## config.mk

```make
export PLATFORM = asap7
export DESIGN_NAME = multi_channel_pooling_layer
export DESIGN_NICKNAME = d
export VERILOG_FILES = /design/src/rtl/multi_channel_pooling_layer.sv
export SDC_FILE = /design/constraint.sdc
export NUM_CORES = 1
export LEC_CHECK = 0
export BUFFER_PORTS_ARGS = -buffer_cell BUFx2_ASAP7_75t_R
export CORE_ASPECT_RATIO = 0.75
export CORE_MARGIN = 1
export CORE_UTILIZATION = 40
export CORNER = TC
export CTS_CLUSTER_DIAMETER = 10
export CTS_CLUSTER_SIZE = 16
export DETAILED_ROUTE_END_ITERATION = 8
export SYNTH_ARGS = -nofsm -noshare
export SYNTH_HDL_FRONTEND = slang
export SYNTH_SLANG_ARGS = --single-unit
```

## constraint.sdc

```tcl
# times in ps, capacitances in fF
create_clock -name clk -period 1490 [get_ports clk]
set_input_delay 0 -clock clk [delete_from_list [all_inputs] [get_ports clk]]
set_output_delay 0 -clock clk [all_outputs]
set_load 3 [all_outputs]
```

## src/rtl/multi_channel_pooling_layer.sv

```systemverilog
// multi_channel_pooling_layer
// Streaming N x N max/average pooling over Channels feature maps processed in
// lock-step. Pixels arrive in raster order with ready/valid on both sides.
// One accumulator per channel per output column is reused for every window row.
// A single output register holds each pooled pixel until the consumer takes it.

module multi_channel_pooling_layer #(
  parameter int BitSize     = 16,
  parameter int ImageWidth  = 8,
  parameter int ImageHeight = 8,
  parameter int Channels    = 4,
  parameter int N           = 2,
  parameter int Stride      = 2,
  parameter int Mode        = 0,   // 0 = max, 1 = average
  parameter int Signed      = 1    // 1 = two's complement samples
) (
  input  logic                               clk,
  input  logic                               res,
  input  logic                               in_valid,
  output logic                               in_ready,
  input  logic [Channels-1:0][BitSize-1:0]   in_data,
  output logic                               out_valid,
  input  logic                               out_ready,
  output logic [Channels-1:0][BitSize-1:0]   out_data,
  output logic                               out_last,
  output logic                               frame_done
);

  // Output grid and arithmetic widths.
  localparam int OUT_W  = (ImageWidth  - N) / Stride + 1;
  localparam int OUT_H  = (ImageHeight - N) / Stride + 1;
  localparam int LOG2N  = $clog2(N);
  localparam int SHIFT  = 2 * LOG2N;
  localparam int SUM_W  = BitSize + SHIFT;

  // Counter widths (at least one bit each).
  localparam int COL_W  = (ImageWidth  > 1) ? $clog2(ImageWidth)  : 1;
  localparam int ROW_W  = (ImageHeight > 1) ? $clog2(ImageHeight) : 1;
  localparam int OFF_W  = (Stride > 1) ? $clog2(Stride) : 1;
  localparam int CIDX_N = (ImageWidth  - 1) / Stride + 1;
  localparam int RIDX_N = (ImageHeight - 1) / Stride + 1;
  localparam int CIDX_W = (CIDX_N > 1) ? $clog2(CIDX_N) : 1;
  localparam int RIDX_W = (RIDX_N > 1) ? $clog2(RIDX_N) : 1;
  localparam int ACC_AW = (OUT_W > 1) ? $clog2(OUT_W) : 1;

  // Width-matched comparison constants.
  localparam logic [COL_W-1:0]  COL_LAST     = COL_W'(ImageWidth - 1);
  localparam logic [ROW_W-1:0]  ROW_LAST     = ROW_W'(ImageHeight - 1);
  localparam logic [OFF_W-1:0]  OFF_LAST     = OFF_W'(Stride - 1);
  localparam logic [OFF_W-1:0]  WIN_LAST     = OFF_W'(N - 1);
  localparam logic [CIDX_W-1:0] OUT_COL_LAST = CIDX_W'(OUT_W - 1);
  localparam logic [RIDX_W-1:0] OUT_ROW_LAST = RIDX_W'(OUT_H - 1);

  // Raster position: absolute col/row plus position inside the stride (off)
  // and stride-block index (idx), kept as counters to avoid dividers.
  logic [COL_W-1:0]  col;
  logic [ROW_W-1:0]  row;
  logic [OFF_W-1:0]  col_off, row_off;
  logic [CIDX_W-1:0] col_idx;
  logic [RIDX_W-1:0] row_idx;

  logic [SUM_W-1:0] acc [OUT_W][Channels];

  logic [SUM_W-1:0] ext_val  [Channels];
  logic [SUM_W-1:0] cur_val  [Channels];
  logic [SUM_W-1:0] comb_val [Channels];
  logic [SUM_W-1:0] avg_val  [Channels];
  logic [Channels-1:0][BitSize-1:0] pooled;

  logic              accept;
  logic              in_window;
  logic              win_first;
  logic              win_last;
  logic              frame_end;
  logic              final_window;
  logic [ACC_AW-1:0] acc_idx;

  assign in_ready     = !out_valid || out_ready;
  assign accept       = in_valid && in_ready;
  assign in_window    = (row_off <= WIN_LAST) && (col_off <= WIN_LAST) &&
                        (row_idx <= OUT_ROW_LAST) && (col_idx <= OUT_COL_LAST);
  assign win_first    = (row_off == '0) && (col_off == '0);
  assign win_last     = (row_off == WIN_LAST) && (col_off == WIN_LAST);
  assign frame_end    = (col == COL_LAST) && (row == ROW_LAST);
  assign final_window = (row_idx == OUT_ROW_LAST) && (col_idx == OUT_COL_LAST);
  assign acc_idx      = col_idx[ACC_AW-1:0];

  // Per-channel combine of the incoming sample with the running accumulator.
  always_comb begin
    for (int ch = 0; ch < Channels; ch++) begin
      // NOTE: every always_comb output gets a value on every path here, so no
      // latch can be inferred even when the window logic is not active.
      if (Signed != 0) ext_val[ch] = SUM_W'($signed(in_data[ch]));
      else             ext_val[ch] = SUM_W'(in_data[ch]);
      cur_val[ch] = acc[acc_idx][ch];

      if (win_first) begin
        comb_val[ch] = ext_val[ch];
      end else if (Mode == 1) begin
        comb_val[ch] = cur_val[ch] + ext_val[ch];
      end else if (Signed != 0) begin
        comb_val[ch] = ($signed(ext_val[ch]) > $signed(cur_val[ch])) ? ext_val[ch] : cur_val[ch];
      end else begin
        comb_val[ch] = (ext_val[ch] > cur_val[ch]) ? ext_val[ch] : cur_val[ch];
      end

      // Arithmetic shift floors toward -inf for signed sums.
      if (Signed != 0) avg_val[ch] = SUM_W'($signed(comb_val[ch]) >>> SHIFT);
      else             avg_val[ch] = comb_val[ch] >> SHIFT;

      pooled[ch] = (Mode == 1) ? BitSize'(avg_val[ch]) : BitSize'(comb_val[ch]);
    end
  end

  // Raster counters, accumulators, output register and frame-end pulse.
  always_ff @(posedge clk) begin
    // NOTE: all sequential state uses non-blocking assignment so every register
    // samples pre-edge values regardless of statement order.
    if (res) begin
      col        <= '0;
      row        <= '0;
      col_off    <= '0;
      row_off    <= '0;
      col_idx    <= '0;
      row_idx    <= '0;
      out_valid  <= 1'b0;
      out_data   <= '0;
      out_last   <= 1'b0;
      frame_done <= 1'b0;
      // NOTE: the accumulator array is only OUT_W x Channels registers, so it
      // is cleared in reset; the first window element overwrites it anyway.
      for (int i = 0; i < OUT_W; i++) begin
        for (int ch = 0; ch < Channels; ch++) begin
          acc[i][ch] <= '0;
        end
      end
    end else begin
      frame_done <= accept && frame_end;

      if (out_valid && out_ready) out_valid <= 1'b0;

      if (accept) begin
        if (in_window) begin
          for (int ch = 0; ch < Channels; ch++) begin
            acc[acc_idx][ch] <= comb_val[ch];
          end
          if (win_last) begin
            out_valid <= 1'b1;
            out_data  <= pooled;
            out_last  <= final_window;
          end
        end

        if (col == COL_LAST) begin
          col     <= '0;
          col_off <= '0;
          col_idx <= '0;
          if (row == ROW_LAST) begin
            row     <= '0;
            row_off <= '0;
            row_idx <= '0;
          end else begin
            row <= row + 1'b1;
            if (row_off == OFF_LAST) begin
              row_off <= '0;
              row_idx <= row_idx + 1'b1;
            end else begin
              row_off <= row_off + 1'b1;
            end
          end
        end else begin
          col <= col + 1'b1;
          if (col_off == OFF_LAST) begin
            col_off <= '0;
            col_idx <= col_idx + 1'b1;
          end else begin
            col_off <= col_off + 1'b1;
          end
        end
      end
    end
  end

endmodule

```

## After elaboration in Yosys (flattened, before gate mapping)

Memory sizes are Yosys's and may differ from the RTL's. A register that Yosys moved wholly into a read port is not among the register bits.
Cells that the tools add are included.

| storage, ports and cells | value |
|---|---|
| logic and storage cells | 77 |
| flip-flop bits (word level) | 79 |
| output and inout bits | 68 |
| RAM bits | 288 |
| memories kept | 1 |

| operators by class | value |
|---|---|
| eq/ne operators | 4 |
| add/sub/neg operators | 6 |
| reduce and logical (&&, ||, !) cells | 16 |
| $lt $le $gt $ge | 4 |
| multiplexer cells | 31 |
| bitwise logic cells | 2 |

Memory list:

| name | depth | width | rd ports | clocked after Yosys merged registers in | write ports | line | RTL |
|---|---|---|---|---|---|---|---|
| acc | 4 | 72 | 1 | 1 | 4 | 62 | `logic [SUM_W-1:0] acc [OUT_W][Channels];` |

Operators by type and width:

| cell | count |
|---|---|
| 18-bit two-way mux | 8 |
| 16-bit by 18-bit > comparator with 1-bit output | 4 |
| 72-bit two-way mux | 1 |
| 72-bit OR reduction | 1 |
| 2-bit two-way mux | 7 |
| 1-bit two-way mux | 13 |
| 1-bit logical AND | 7 |
| 3-bit by 1-bit adder with 3-bit output, second input constant | 2 |
| 3-bit == test, second input constant | 2 |
| 3-bit two-way mux | 2 |
| 2-bit AND reduction | 3 |
| 2-bit by 1-bit adder with 2-bit output, second input constant | 2 |
| 2-bit == test, second input constant | 2 |
| 2-bit nonzero test | 2 |
| 3-bit AND reduction | 1 |
| 1-bit adder, second input constant | 2 |
| 1-bit NOT | 2 |
| 1-bit logical NOT | 1 |
| 1-bit logical OR | 1 |

## Longest topological paths before layout

| logic depth | value |
|---|---|
| depth after elaboration | 8 |
| mapped depth | 16 |
| depth with buffers taken out | 10 |

## Worst setup path before layout

OpenSTA, ideal clock, no wires.

| timing path | value |
|---|---|
| path kind | register -> register |
| start | register with a tool-made name |
| end | register out_data[27] (netlist name) |
| stages on the path, launching flop included | 15 |
| arrival | 469.2 ps |
| required time | 1471.2 ps |
| setup time | 18.8 ps |
| path buffers | 5 |
| setup slack | 1002.0 ps |
| path through | DFFHQNx1 -> BUFx6f -> BUFx12f -> BUFx4f -> BUFx2 -> OA211x2 -> NOR2x1 -> XNOR2x2 -> OR4x1 -> OR5x1 -> AND4x2 -> AOI22x1 -> BUFx6f -> OA21x2 -> AO22x2 |

RTL lines:

| what | line | RTL |
|---|---|---|
| end signal, assigned | 149 | `out_data <= pooled;` |
| end, declared | 24 | `output logic [Channels-1:0][BitSize-1:0] out_data,` |

==> flow_summary.toml <==
[outcome]
outcome = "finished, violations left"
violations = "max-slew violations"

[clock_tree]
clkSinkCount = 369
tritoncts = "built"
cts.repair.resized = 0
clk_pin_slew_ps = 14
clock_latency_ps = 98
htreeDepth = 1
clockBufferDepth = 3
cts_root_buf = "BUFx8"
numCtsBuffers = 27

[detailed_routing]
ant_nets = 0
drtPass1Iterations = 6
routed_via_density = 8.05
drt_first_iter_violations = 637
drc = 0
wl_per_cell_um = 2.55
routed_wl_um = 7130
via_count = 22500

[setup_path]
crit_chain = "BUFx6f, NAND2x1, OA211x2, AO21x1, AO221x1, OR4x1, OR4x1, NAND2x1, OAI21x1, AO21x1, OAI22x1"
ff2ff_setup_slack_ps = 706
crit_arrival_ps = 853
cp-end-kind = "flip-flop"
cp_max_fo = 106
crit_family = "compound AO/OA/AOI/OAI gates"
critPathKind = "reg2reg"
crit_path_start_kind = "flip-flop"
cp.buffers_inverters = 1
worstPathRequired_ps = 1559
critPathMaxStageDelay_ps = 138
cp_slowest_cell = "DFFHQNx3"

[sta]
setup_violations = 0
worstMarginPinSlew_ps = 339
period_minus_slack_ps = 784
skew_ps = 11.0
rsz0062_at_grt = "no"
finalSetupTns_ps = 0
max_slew_margin = -0.0584
slew_violations = 26
timing_hold_violations_final = 0
max_clock_freq_ghz = 1.28
post-route-period-util = 0.526

[power]
p_switching_mw = 0.197
p_int_mw = 0.505
seqPwrFrac = 0.452
combPwrFrac = 0.217
swShare = 0.281
clkPwrFrac = 0.330
ir_worst_vdd_mv = 0.813
p_per_area_nw_per_um2 = 2190
p_leak_nw = 301

[logic_synthesis]
synth_top_area_frac = 0.358
synthFlopType = "DFFHQNx1"
synthTopCellsByArea = "DFFHQNx1, OR3x1, OAI21x1"
synthCells = 2449
yosys.area.top_type = "DFFHQNx1"
synth_seq_cells = 369
synth_most_common_cell = "INVx1"
synth_commonest_cells = "INVx1, DFFHQNx1, OR3x1"
async_reset_ff_frac = 0
syn_nets = 2517
synth_area_um2 = 301
syn_avg_cell_area_um2 = 0.123
yosysSeqAreaShare = 0.358
synth_warnings = 1
synth_cell_types = 43

[min_path]
min_path_type = "in2reg"

[cells_and_area]
final_nets = 2640
antenna_cells = 0
area_delta_synth_final_pct = 6.69
final_area_um2 = 321
fin_cells = 2799
final_layout_size_suffix_gt1_frac = 0.306

[floorplan]
die_w_um = 33.7
die_h_um = 25.8
initial_core_util = 0.405
die_area_um2 = 867
row_count = 87
coreArea_um2 = 742
num_io_pins = 136

[placement]
place_area_um2 = 300
hpwl_um = 4100
gp_congestion = 0.549
port_buffers = 135
dp.cells = 2599

[global_route]
grt_max_degree = 125
grt_remaining_overflow = 0
grt_pass1_vias = 20600
grt_pass1_wl_um = 10900
grtUsageTotal = 0.0952

[flow_run]
cap_violations = 0
-- placed cells by master, fill, tap and decap left out, drive strengths merged --
master,netlist,final
AND2,58,58
AND3,18,18
AND4,6,6
AND5,1,1
AO21,211,211
AO211,18,18
AO22,40,40
AO221,41,41
AO31,2,2
AOI21,20,20
AOI211,6,6
AOI22,10,10
BUF,221,352
CKINVDC,0,1
DFFHQN,369,369
INV,379,379
MAJ,20,20
NAND2,120,120
NAND3,5,5
NOR2,50,50
NOR3,4,4
OA21,69,69
OA211,143,143
OA22,2,2
OA222,1,1
OA31,2,2
OAI21,174,174
OAI22,36,36
OR2,26,26
OR3,318,318
OR4,29,29
OR5,8,8
XNOR2,38,38
XOR2,4,4
-- cell families (layout without fill, tap and decap cells) --
family,after synthesis,count (layout),synth area share
compound gates,775,775,0.300
xor+xnor,42,42,0.0225
fa+ha+maj,20,20,0.00872
buf+inv,600,732,0.120
flops,369,369,0.358
simple gates,643,643,0.192
-- sequential cells by signal, summed over array words and instances (netlist names), named ones only --
| register | flops |
|---|---|
| out_valid | 1 |
| out_last | 1 |
| row_idx | 2 |
| row_off | 1 |
| out_data | 64 |
| acc_idx | 2 |
| frame_done | 1 |
| acc | 288 |
| col_off | 1 |
| row | 3 |
| col | 3 |
-- final timing paths --
check                                          startpoint                   endpoint  cells after the start
worst max-delay path                            flip-flop  out_data[46]$_SDFFE_PP0P_                     11
worst min-delay path                          in_data[29]   acc[0][49]$_SDFFCE_PN0P_                      6
worst max register to register                  flip-flop  out_data[46]$_SDFFE_PP0P_                     11
worst min register to register  out_data[42]$_SDFFE_PP0P_  out_data[42]$_SDFFE_PP0P_                      1
-- cell type report --
| cell class | count | area [µm²] |
|---|---|---|
| clock buffer | 37 | 8.95 |
| clock inverter | 1 | 0.379 |
| sequential | 369 | 108 |
| fill | 3728 | 421 |
| multi-input combinational | 1480 | 157 |
| timing repair buffer | 315 | 23.8 |
| tap | 218 | 6.36 |
| inverter | 379 | 16.7 |
-- worst min-delay path, delay by kind of cell --
kind                   cells  cell delay [ps]
AO/OA/AOI/OAI              3               63
buffers and inverters      3               51
-- metal layers --
metal	track usage	wire length (µm)
M7	0	0
M6	0	0
M5	0.0126	139
M4	0.0204	663
M3	0.187	3320
M2	0.242	3000
-- what timing repair did --
item | 4_1_cts | 5_1_grt
endpoints found under the hold margin | 359 | 0
hold buffers | 162 | 0
setup buffers | 0 | 0
-- power by group through the flow --
stage	Sequential, mW	Combinational [mW]	Clock (mW)
after floorplan	0.326	0.138	0
after global placement	0.327	0.143	0
after detailed placement	0.327	0.144	0
after CTS	0.318	0.152	0.235
after global routing	0.318	0.160	0.244
final	0.318	0.153	0.232
-- through the flow --
| step | power, mW | setup slack, ps | utilization | hold WS [ps] |
|---|---|---|---|---|
| finish | 0.703 | 706 | 0.433 | 3.75 |
| detailed placement | 0.471 | 756 | 0.404 | 36.3 |
| global route | 0.721 | 685 | 0.433 | 0.192 |
| global placement | 0.470 | 755 | 0.404 | 36.4 |
| CTS | 0.705 | 737 | 0.433 | 0.0401 |
| floorplan | 0.463 | 1002 | - | 25.5 |
(Power assumes the default switching activity.)
